[src/rtl/control_sequencer_pkg.sv]
// Shared opcode, state and width definitions for the control sequencer.
package control_sequencer_pkg;

  localparam int unsigned INSTR_W = 12;

  localparam logic [3:0] OP_JMP  = 4'h8;
  localparam logic [3:0] OP_JZ   = 4'h9;
  localparam logic [3:0] OP_JNZ  = 4'hA;
  localparam logic [3:0] OP_NOP  = 4'hB;
  localparam logic [3:0] OP_HALT = 4'hC;

  localparam logic [1:0] S_FETCH   = 2'd0;
  localparam logic [1:0] S_DECODE  = 2'd1;
  localparam logic [1:0] S_EXECUTE = 2'd2;
  localparam logic [1:0] S_HALTED  = 2'd3;

  localparam logic [INSTR_W-1:0] IR_RESET = 12'h0B0;

  // Opcodes 0x0..0x7 are ALU operations; bit 3 set means control/NOP.
  function automatic logic is_alu(input logic [3:0] opcode);
    return !opcode[3];
  endfunction

endpackage

[src/rtl/control_sequencer_program_counter.sv]
// Modulo-2^PC_W program counter with clear, load and increment.
module control_sequencer_program_counter #(
  parameter int unsigned PC_W = 8
) (
  input  logic            clk,
  input  logic            clear,
  input  logic            load,
  input  logic            inc,
  input  logic [PC_W-1:0] load_value,
  output logic [PC_W-1:0] pc
);

  logic [PC_W-1:0] pc_q;

  // Clear has priority so a reset during EXECUTE blocks the pc update.
  always_ff @(posedge clk) begin
    if (clear) begin
      pc_q <= '0;
    end else if (load) begin
      pc_q <= load_value;
    end else if (inc) begin
      pc_q <= pc_q + PC_W'(1);
    end
  end

  assign pc = pc_q;

endmodule

[src/rtl/control_sequencer.sv]
// Fetch/decode/execute sequencer driving operation_block from a synchronous program ROM.
module control_sequencer
  import control_sequencer_pkg::*;
#(
  parameter int unsigned PC_W = 8
) (
  input  logic               clk,
  input  logic               rst,
  output logic [PC_W-1:0]    instr_addr,
  input  logic [INSTR_W-1:0] instr_data,
  input  logic [7:0]         acc_value,
  output logic [2:0]         operation_code,
  output logic               aku_enable,
  output logic [7:0]         in_b,
  output logic               halted,
  output logic [PC_W-1:0]    pc
);

  logic [1:0]         state_q, state_d;
  logic [INSTR_W-1:0] ir_q;
  logic [3:0]         opcode;
  logic [7:0]         imm;
  logic               pc_load, pc_inc;

  assign opcode = ir_q[11:8];
  assign imm    = ir_q[7:0];

  always_comb begin
    state_d = state_q;
    pc_load = 1'b0;
    pc_inc  = 1'b0;
    case (state_q)
      S_FETCH:  state_d = S_DECODE;
      S_DECODE: state_d = S_EXECUTE;
      S_EXECUTE: begin
        state_d = S_FETCH;
        case (opcode)
          OP_JMP: pc_load = 1'b1;
          OP_JZ: begin
            pc_load = (acc_value == 8'd0);
            pc_inc  = (acc_value != 8'd0);
          end
          OP_JNZ: begin
            pc_load = (acc_value != 8'd0);
            pc_inc  = (acc_value == 8'd0);
          end
          OP_HALT: state_d = S_HALTED;
          OP_NOP:  pc_inc = 1'b1;
          default: pc_inc = 1'b1;
        endcase
      end
      S_HALTED: state_d = S_HALTED;
      default:  state_d = S_FETCH;
    endcase
  end

  always_ff @(posedge clk) begin
    if (rst) begin
      state_q <= S_FETCH;
      ir_q    <= IR_RESET;
    end else begin
      state_q <= state_d;
      // ROM data for the address presented in FETCH is valid during DECODE.
      if (state_q == S_DECODE) begin
        ir_q <= instr_data;
      end
    end
  end

  control_sequencer_program_counter #(
    .PC_W(PC_W)
  ) u_program_counter (
    .clk       (clk),
    .clear     (rst),
    .load      (pc_load),
    .inc       (pc_inc),
    .load_value(imm[PC_W-1:0]),
    .pc        (pc)
  );

  assign instr_addr     = pc;
  assign operation_code = ir_q[10:8];
  assign in_b           = imm;
  assign aku_enable     = (state_q == S_EXECUTE) && is_alu(opcode);
  assign halted         = (state_q == S_HALTED);

endmodule
[config.mk]
export PLATFORM = ihp-sg13g2
export DESIGN_NAME = control_sequencer
export DESIGN_NICKNAME = d
export VERILOG_FILES = /design/src/rtl/control_sequencer_pkg.sv /design/src/rtl/control_sequencer_program_counter.sv /design/src/rtl/control_sequencer.sv
export SDC_FILE = /design/constraint.sdc
export NUM_CORES = 1
export LEC_CHECK = 0
export ABC_AREA = 0
export ABC_CLOCK_PERIOD_IN_PS = 930
export BUFFER_PORTS_ARGS = -buffer_cell sg13g2_buf_2
export CAP_MARGIN = 20
export CORE_UTILIZATION = 46
export CTS_BUF_LIST = sg13g2_buf_8 sg13g2_buf_16
export DETAILED_ROUTE_END_ITERATION = 16
export PLACE_DENSITY = 0.77
export SETUP_SLACK_MARGIN = 0.02
export SKIP_CTS_REPAIR_TIMING = 1
export SYNTH_ARGS = -nofsm -noshare
export SYNTH_HDL_FRONTEND = slang
export SYNTH_SLANG_ARGS = --single-unit
[constraint.sdc]
create_clock -name clk -period 0.93 [get_ports clk]
set_clock_uncertainty 0.05 [all_clocks]
set_input_delay 0.1395 -clock clk [delete_from_list [all_inputs] [get_ports clk]]
set_output_delay 0.1395 -clock clk [all_outputs]
set_load 0.01 [all_outputs]
==> results list, run 1 <==
* Result of the run: complete, but fails checks
* Violated checks: negative setup slack
- Sequential share of power: 57.8%
* Synth Cell Area: 2420 um2
* Number of ports placed on the die boundary: 51
- Buffers inserted during clock tree synthesis total 5.
- The flow inserted 0 tap cells.
- Std cell rows: 18
* DRT iter0 DRCs: between 100 and 150
- The worst register-to-register path ends at u_program_counter.pc[0].
* Buffers and inverters on the worst path: 2
- Filler cells: around 240
- The number of max-slew violations in the final report is 0.
* Overall die area: 11560 um2
- Clock-pin slew was measured on the worst setup and hold paths at 0.03 ns.
* Ys Warns: 1
* Vias: between 1000 and 1500
* Portion of netlist area occupied by mux cells: 2.249%
- Xor/xnor share of the synthesized area: 0.5997%
- Die Span Y: ~110 um
- The critical path starts at ir_q[8].
* Total of endpoints with negative setup slack in the final report: 8
- Share of the yosys chip area belonging to registers: 44.53%
- The most critical setup path has its endpoint at u_program_counter.pc[0].
- The worst setup path is launched from a flop.
* Max-cap violation count: 0
* Placeable core area: 4899 um2
* Initial cell density of the core: 49.41%
* Complex-gate fraction of the synthesized area: between 10% and 20%
- The critical path crosses 7 cells after its start point.
- Most frequent cell after synthesis: nand2_1
* Minimum setup slack among reg-to-reg paths: -0.10 ns
- For this design the ratio of total power to cell area is 655.7 nW/um2.
* RSZ-0062 raised after global routing: yes
* Clock sink count: 22
- The H-tree generated during clock tree synthesis spans 2 levels.
- The cell sitting at the root of the clock tree is a buf_8.
- The repair_antennas step left the layout with diodes totalling 0.
* Nature of the critical path endpoint: flop
- Finished Layout Cells: 275
* Global-route wire length before repair: 8.244 mm
* Logic gate share of total power: 15.0%
* Max VDD drop: 0.007823 V
- Syn Inst Count: 172
* Final HPWL from detailed placement: 4.224 mm
- Timing analysis after detailed placement gives a worst setup slack of -0.1696 ns.
- Via count of the first global-routing pass: roughly 1400
- Of all cell types, the one taking the most synthesized area is dfrbpq_1.
- After synthesis, the netlist uses 26 different library cells.
* Port Buf Inserts: 50
* Post-detailed-routing wire length: 5.640 mm
- Clock latency of the later-clocked register in the worst-skew pair: 0.14 ns
* Switching fraction of total power: between 10% and 20%
- The first detailed-routing pass took 4 iterations.
* Antenna violations before repair: 0
* Number of flip-flops and latches in the synthesized netlist: 22
- GR Overflow Total: 0
* Largest family of logic cells by synthesized area: simple AND/OR/NAND/NOR gates
- At the pin with the least slew margin, the transition time is roughly 0.21 ns.
- The worst path in the final design needs a cycle of 1.031 ns, including I/O delays and setup.
- Average cell area after synthesis: around 14 um2
- Path category of the worst min-delay check: input port to flop
* Wire per inst: 20.51 um
* Share of final-layout standard cells stronger than drive strength 1: a little over two fifths
* DRC viols: 0
* Clock network power share: 27.2%
* Post-Route Hold Slack: 0.1106 ns
* Simple-Gate Fraction of Synth Area: 30.96%
* Ranking of synthesized cells by instance count: nand2_1, buf_1, dfrbpq_1
- Cell total after placement: roughly 250
- Data arrives at the worst endpoint at 1.00 ns.
- Area overhead of the layout relative to synthesis: 49.33%
- Die Width: 107.5 um
- The max-fanout violation count was 0.
- Static Leakage: slightly above 100 nW
- In the post-route analysis, the smallest setup slack over all paths is -0.1013 ns.
- Traced cell by cell, the critical path runs through buf_2 > nor2b_2 > nand2b_1 > mux2_2 > buf_1 > a221oi_1 > nor2_1.
- Last weighted congestion value of the routability-driven placer: 0.5066
- The most used flip-flop cell after synthesis is dfrbpq_1.
* Slowest cell on the critical path: dfrbpq_2
* Total global-route track usage: 6.525%
- Among cell families on the critical path, the largest total delay comes from simple AND/OR/NAND/NOR gates.
* Fraction of post-synthesis cell area in the top cell type by area: between 40% and 50%
* Dominant cells by area after synthesis: dfrbpq_1, nand2_1, buf_1
- Fmax achieved: roughly 970 MHz
* DRT antenna net count: 0
- Worst path required time: 0.90 ns
- Clock tree from TritonCTS: built
- In this design, the stage delay of the slowest critical-path cell is 0.19 ns.
- Design internal power: 1.928 mW
- The worst setup path is of the flop to flop kind.
- FF-to-FF Start: ir_q[8]
- In the final design database the tool counted 296 nets.
* Final Cycle Share: 110.9%
- Largest net degree at the start of global routing: 9
* Hold violation total from the final report: 0
- Critical-path maximum fanout: 6
- Clk buf depth: 2
- Mean number of vias per cell: 5.145
- Counting cells, the worst reg-to-reg path comes to 7.
* Sw Pwr: approximately 440 uW
- Max-slew headroom: 91.62%
## power by group through the flow
stage / registers (mW) / clock network, mW / logic (mW)
6_report: 1.37 / 0.645 / 0.355
5_1_grt: 1.37 / 0.709 / 0.389
4_1_cts: 1.37 / 0.659 / 0.278
3_5_place_dp: 1.38 / 0 / 0.277
3_3_place_gp: 1.37 / 0 / 0.271
2_1_floorplan: 1.37 / 0 / 0.159
## cell usage in the layout (no fill, tap or decap), drive strengths merged
cell and n:
buf 107, nand2 28, tiehi 22, dfrbpq 22, a21oi 15, inv 11
nor2b 10, nor3 10, nand3 9, nor4 7, nor2 7, o21ai 6
nand2b 5, and2 3, a22oi 3, mux2 3, or2 2, a221oi 2
and4 1, nand4 1, xnor2 1
## worst register-to-register path: cells and delay by family (launching register included)
kind	cells	stage delay (ns)
simple gates	3	0.20
mux	1	0.18
flops	1	0.19
compound gates	1	0.13
buf+inv	2	0.16
## cell type report
type	instances	area, um2	share of cell area (%)
clock buffers	5	117.9	3.263
tie cells	22	159.7	4.418
inverters	8	45.36	1.255
flip-flops and latches	22	1094	30.27
repair buffers	102	948.9	26.26
multi-input cells	113	1232	34.09
clock inverters	3	16.33	0.4518
## worst min-delay path by stage
stage | start | slack (ns) | depth (start not counted) | end
finish | instr_data[2] | 0.11 | 3 | ir_q[2]
detailed placement | ir_q[6] | 0.25 | 2 | ir_q[6]
global route | instr_data[2] | 0.11 | 3 | ir_q[2]
global placement | ir_q[2] | 0.25 | 2 | ir_q[2]
floorplan | instr_data[0] | 0.20 | 2 | ir_q[0]
CTS | instr_data[10] | 0.11 | 3 | ir_q[10]
## through the flow
step	power (mW)	TNS [ns]	area, um2	utilization [%]
final	2.370	-0.6091	3614	73.78
after global routing	2.473	-1.296	3614	73.78
after global placement	1.645	-0.9622	3135	64.00
after detailed placement	1.653	-1.174	3135	64.00
after floorplan	1.533	-0.1193	2620	-
after CTS	2.302	-1.001	3270	66.74
## flip-flops by register name, summed over array words and instances (netlist names)
name / flops
ir_q: 12
state_q: 2
u_program_counter.pc: 8
## kinds of logic (layout without fill, tap and decap cells)
| logic type | Yosys count | count (layout) |
|---|---|---|
| AND/OR/NAND/NOR | 83 | 83 |
| buffers and inverters | 36 | 118 |
| XOR/XNOR | 1 | 1 |
| flip-flops | 22 | 22 |
| multiplexers | 3 | 3 |
| AO/OA/AOI/OAI | 26 | 26 |
| other | 1 | 22 |
## metal layers
metal / vias up / share of wire, % / GRT usage (%) / wire [um]
Metal1: 763 / - / - / -
Metal2: 621 / 57 / 16.61 / 3199
Metal3: 31 / 41 / 10.25 / 2285
Metal4: 0 / 2.7 / 0 / 155
Metal5: - / 0 / 0 / 0
Note: power is estimated with default switching activity, not from simulation.
==> run 2: changes to the inputs <==
- CORE_UTILIZATION: 46 -> 45
- SYNTH_HIERARCHICAL: not set -> 1
==> results list, run 2 <==
- Share of final-layout standard cells stronger than drive strength 1: roughly 38%
- Critical-path maximum fanout: 4
* Minimum setup slack among reg-to-reg paths: -0.33 ns
- Number of flip-flops and latches in the synthesized netlist: 22
* GR Overflow Total: 0
- At the end of routability-driven placement, the weighted congestion stood at about 0.5.
* Area used by multi-input combinational logic: approximately 1000 um2
- Leaving out fill and tap cells, the most frequent cells in the layout are buf_2, buf_1, nand2_1, tiehi, dfrbpq_1.
* Max-fanout violation count: 0
- The die is 105.6 um wide.
* WL Metal2: around 3 mm
- The run finished, with violations left.
- Worst Min Path Start: instr_data[1]
- The design received a total of 0 well taps at floorplan.
- Counting cells, the worst reg-to-reg path comes to 8.
- Total inserted antenna cells: 0
* Synth Cell Area: 2243 um2
- After layout, the worst setup slack is -0.3300 ns.
- Of the synthesized area, sequential elements account for 48.06%.
- Number of ports placed on the die boundary: 51
- The worst setup path is launched from a flop.
* Pins over their slew limit: 0
- The worst hold path passes through 3 cells.
* Min cycle time layout: 1.260 ns
- In the final design database the tool counted 262 nets.
- RSZ-0062 raised after global routing: yes
- The floorplan step defined a die boundary enclosing 11150 um2.
- Max-cap violation count: 0
* Clk buf depth: 2
- Via count of the first global-routing pass: between 1000 and 1500
- Dividing the detail-routed via count by the number of cells gives between 4 and 5.
- At the later pin of the worst-skew pair, clock insertion delay measures 0.14 ns.
* Clock sink count: 22
- Summed over its instances, the top area cell type makes up 48.06% of the synthesized netlist area.
- Hold is met by 0.1166 ns.
- CTS placed an instance of buf_8 at the clock tree root.
- For this block, the initial DRC count from the detailed router was 75.
- In the synthesized netlist, the number of instances is around 150.
- Max-slew headroom: 92.56%
* Seq. cell area: 1083 um2
- Total of endpoints with negative setup slack in the final report: 8
* Critical Path AT: 1.23 ns
- ir_q holds more flip-flops than any other register.
- Vias: 1175
- TritonCTS built the clock tree.
- The worst-case IR drop observed on VDD is 0.004371 V.
- Traced cell by cell, the critical path runs through nand2b_2 > nor2_2 > mux2_1 > nor3_2 > and4_1 > nand3_1 > xor2_1 > a21oi_1.
- The first TritonRoute pass finished after 4 iterations.
* DRT antenna net count: 0
- By count the netlist is led by nand2_1, dfrbpq_1, buf_1.
- In this run the critical register-to-register path is launched from ir_q[10].
* Std cell rows: 18
* Unique cell type count in the Yosys netlist: 26
- Among all flip-flop cells after synthesis, the most frequent one is dfrbpq_1.
- The initial antenna violation count was 0.
- Final Cycle Share: 135.5%
* Worst min-delay path endpoint: ir_q[1]
* Routed wire length on Metal3: ~2.0 mm
- The library cell used most frequently in the layout, excluding fill and tap cells, is buf_2.
- CTS H-Tree Depth: 2
- For this design the static power due to leakage is 117.4 nW.
* Setup Total Neg Slack: -2.328 ns
- Slowest cell on the critical path: dfrbpq_2
* Metal4 wire len: 66 um
- Largest register FFs: 12
* Average cell area after synthesis: 15.36 um2
- The worst register-to-register path ends at u_program_counter/pc[6].
- Of all cell types, the one taking the most synthesized area is dfrbpq_1.
- Reg clk slew, reported paths: 0.03 ns
* Dominant cells by area after synthesis: dfrbpq_1, nand2_1, a21oi_1
- Initial cell density of the core: 47.03%
- The path class of the tightest hold or removal check is input port to flop.
- Wire per inst: about 21 um
- Ys Warns: 4
- Least-Margin Pin Slew: 0.1866 ns
- The wire-length estimate of the detail-placed layout is 3.997 mm.
- Placeable core area: ~4800 um2
- The first global-routing pass estimated 7.452 mm of wire.
- Input and output buffers added on the ports amount to 50.
- Post-detailed-routing wire length: 5.047 mm
- Violated checks: negative setup slack
- Placed inst area: 2927 um2
* Final std cell area, no fill: between 3000 and 4000 um2
- Largest net degree at the start of global routing: 9
* Filler cells: 235
- Fmax achieved: ~790 MHz
- For the worst setup path, the data required time is 0.90 ns.
* CTS Buf Count: 5
- For this run, design rule violations remaining after detail routing come to 0.
* Area overhead of the layout relative to synthesis: 46.20%
- Peak per-stage delay on the critical path: 0.20 ns
- The die is 105.6 um tall.
* Critical path class: flop to flop
* Worst slack at placement: -0.4389 ns
- Nature of the critical path endpoint: flop
- Global routing used ~6.3% of the available tracks.
* Most frequent cell after synthesis: nand2_1
- Hold violation total from the final report: 0
* Power Dens Cells: 706.5 nW/um2
-- run 2: cell count changes after synthesis, sizes merged, moves of 3 or more --
| cell | delta |
|---|---|
| nor3 | -5 |
| a21oi | +3 |
| buf | -6 |
| xor2 | +3 |
| nor4 | -5 |
| nor2b | -10 |
| a22oi | -3 |
| nand3 | -4 |
-- run 2: worst max-delay path: cells and delay by family, from the launching register on --
kind	cells	cell delay [ns]
simple gates	5	0.56
flops	1	0.20
mux	1	0.13
xor+xnor	1	0.13
compound gates	1	0.06
-- run 2: layout make-up --
cell class | instances | share of cell area, %
clock buffers | 5 | 3.597
clock inverters | 2 | 0.3320
inverters | 6 | 1.107
multi-input cells | 94 | 30.05
flip-flops and latches | 22 | 33.04
tie cells | 22 | 4.870
repair buffers | 89 | 27.01
-- run 2: worst max path at each step --
stage	from	endpoint	slack, ns	cells after the start
global placement	acc_value[2]	u_program_counter/pc[6]	-0.38	9
floorplan	acc_value[2]	u_program_counter/pc[6]	-0.35	8
CTS	ir_q[10]	u_program_counter/pc[5]	-0.32	9
detailed placement	acc_value[2]	u_program_counter/pc[5]	-0.44	10
finish	ir_q[10]	u_program_counter/pc[6]	-0.33	8
global route	ir_q[10]	u_program_counter/pc[4]	-0.39	8
-- run 2: where the power goes --
part | switching, mW | total (mW) | internal, mW
clock network | 0.245 | 0.648 | 0.403
logic | 0.139 | 0.310 | 0.170
registers | 0.0253 | 1.36 | 1.33
-- run 2: through the flow --
step	utilization [%]	std cells	total power [mW]
CTS	64.08	233	2.264
global route	68.76	240	2.399
detailed placement	61.38	226	1.616
finish	68.76	240	2.316
floorplan	-	166	1.503
global placement	61.38	226	1.604
-- run 2: cells by family after synthesis --
family	count (synthesis)	synth area share, %
flip-flops	22	48.06
AO/OA/AOI/OAI	25	10.28
AND/OR/NAND/NOR	58	23.62
multiplexers	5	4.207
buffers and inverters	28	9.304
XOR/XNOR	6	3.883
other	2	0.6472
-- run 2: layer usage --
layer | share of wire [%] | vias up | GRT usage [%]
Metal2 | 59 | 513 | 17.09
Metal3 | 39 | 18 | 9.040
Metal1 | - | 644 | -
Metal5 | 0 | - | 0
Metal4 | 1.3 | 0 | 0
==> run 3: changes to the inputs <==
- ABC_CLOCK_PERIOD_IN_PS: 930 -> 1120
- clock period: 0.93 -> 1.12 ns (I/O delays scaled with it)
==> results list, run 3 (synthesis gave the netlist of run 2 again) <==
- Total of endpoints with negative setup slack in the final report: 8
- Dividing the detail-routed via count by the number of cells gives a little over 5.
* Placed inst area: 2852 um2
- The worst path in the final design needs a cycle of 1.319 ns, including I/O delays and setup.
* Power Dens Cells: 599.0 nW/um2
- The floorplan has 18 rows.
- Setup Total Neg Slack: -1.148 ns
* Clock latency of the later-clocked register in the worst-skew pair: ~0.14 ns
- Path category of the worst min-delay check: input port to flop
- The die is 105.6 um tall.
- Post-Route Hold Slack: 0.1302 ns
- Peak per-stage delay on the critical path: 0.18 ns
- Initial cell density of the core: 47.03%
- Summed over all layers, the routed wires come to 4.879 mm.
- Number of ports placed on the die boundary: between 50 and 60
- The H-tree was split into 2 levels.
* Die Width: 105.6 um
* Pins over their slew limit: 0
- Total global-route track usage: 6.034%
- Input and output buffers added on the ports amount to 50.
* Static Leakage: ~120 nW
- Max-cap violation count: 0
* Hold violation total from the final report: 0
- Largest register FFs: 12
* Filler cells: 247
* Largest net degree at the start of global routing: 9
- WL Metal2: 2.890 mm
- More flip-flops sit in one register than any other, and that register is ir_q.
* Max-slew headroom: 93.36%
- Last weighted congestion value of the routability-driven placer: a little over 0.5
- Overall die area: 11150 um2
- Total inserted antenna cells: 0
- Clock sink count: 22
* Most frequent cells in the layout: buf_2, buf_1, nand2_1, tiehi, dfrbpq_1
* Vias: between 1000 and 1500
* Final std cell area, no fill: roughly 3100 um2
* Max VDD drop: 0.003603 V
* Clk buf depth: 2
- Clock tree from TritonCTS: built
* DRT iter0 DRCs: 66
* Placeable core area: 4768 um2
- Antenna violations before repair: 0
- The root buffer cell chosen for the clock tree is buf_8.
- Of all nets on the critical path, the largest fanout is 3.
- Max-fanout violation count: 0
- The first global-routing pass estimated 7.207 mm of wire.
* Least-Margin Pin Slew: 0.1664 ns
- In the finished design, the share of the clock period the worst path needs comes to 117.8%.
- The cell family contributing the most delay on the critical path is simple AND/OR/NAND/NOR gates.
* Share of final-layout standard cells stronger than drive strength 1: 33.91%
- Worst path required time: 1.09 ns
- Wire per inst: 21.21 um
- Summing internal, switching and leakage power gives 1.862 mW.
- GR Overflow Total: 0
- Area overhead of the layout relative to synthesis: 38.59%
* Routed wire length on Metal3: 1.836 mm
- Setup slack on the critical path of the routed design comes to -0.1994 ns.
* Cell breakdown of the critical path: buf_2 > nor4_2 > nand2_2 > mux2_1 > nor3_2 > and4_1 > nand3_1 > xor2_1 > a21oi_1
- Violated checks: negative setup slack
- Nature of the critical path endpoint: flop
- DRC viols: 0
* Result of the run: complete, but fails checks
* Most frequent standard cell in the layout excluding fill and tap cells: buf_2
- Type of origin of the critical path: input port
* Via count of the first global-routing pass: approximately 1200
* Final HPWL from detailed placement: around 4.0 mm
- CTS Buf Count: 5
- Reg clk slew, reported paths: 0.03 ns
- Fmax achieved: 757.9 MHz
- Setup repair after global routing could not meet its margin everywhere.
- Buffers and inverters on the worst path: 1
- Data on the critical path arrives at its endpoint at 1.28 ns.
* Number of tap instances: 0
* Total Nets Final: 252
- Critical path class: input port to flop
* Metal4 wire len: around 150 um
* First-pass DRT Iterations: 4
- In this run the remaining antenna-violating nets after routing total 0.
* Slowest cell on the critical path: and4_1
[run 3: changes by cell type in the layout (fill, tap and decap cells not counted), moves of 2 or more]
cell      previous run  this run
buf_1               28        26
buf_2               53        50
buf_8               11         6
dfrbpq_1            19        21
dfrbpq_2             3         1
[run 3: through the flow]
| stage | worst slack, ns | std cells | utilization (%) |
|---|---|---|---|
| finish | -0.1994 | 230 | 65.18 |
| global route | -0.2421 | 230 | 65.18 |
| CTS | -0.1594 | 225 | 62.52 |
| detailed placement | -0.2913 | 218 | 59.82 |
| global placement | -0.2207 | 218 | 59.82 |
| floorplan | -0.1908 | 166 | - |
[run 3: where the power goes]
| part | switching, mW | internal, mW |
|---|---|---|
| combinational | 0.102 | 0.104 |
| sequential | 0.0219 | 1.11 |
| clock | 0.194 | 0.334 |
[run 3: worst paths after layout]
kind / start / to / depth (start not counted) / slack [ns]
worst min register to register: ir_q[2] / u_program_counter/pc[2] / 2 / 0.27
worst max register to register: ir_q[10] / u_program_counter/pc[6] / 8 / -0.16
worst max-delay path: acc_value[6] / u_program_counter/pc[6] / 9 / -0.20
worst min-delay path: rst / u_program_counter/pc[2] / 2 / 0.13
[run 3: worst register-to-register path: cells and delay by family (launching register included)]
family           cells  stage delay (ns)
AO/OA/AOI/OAI        1             0.07
XOR/XNOR             1             0.13
flip-flops           1             0.19
multiplexers         1             0.12
AND/OR/NAND/NOR      5             0.59
[run 3: area by class of cell]
type / instances / area, um2 / area share [%]
Sequential cell: 22 / 1080 / 34.73
Inverter: 6 / 34.47 / 1.109
Clock buffer: 5 / 117.9 / 3.795
Multi-Input combinational cell: 94 / 979.8 / 31.52
Timing Repair Buffer: 79 / 725.8 / 23.35
Tie cell: 22 / 159.7 / 5.137
Clock inverter: 2 / 10.89 / 0.3503
[run 3: routing by layer]
| metal | up-vias | global-route usage [%] | part of all wire, % |
|---|---|---|---|
| Metal1 | 627 | - | - |
| Metal2 | 504 | 16.78 | 59 |
| Metal3 | 33 | 8.212 | 38 |
| Metal4 | 0 | 0.3099 | 3.1 |
| Metal5 | - | 0 | 0 |
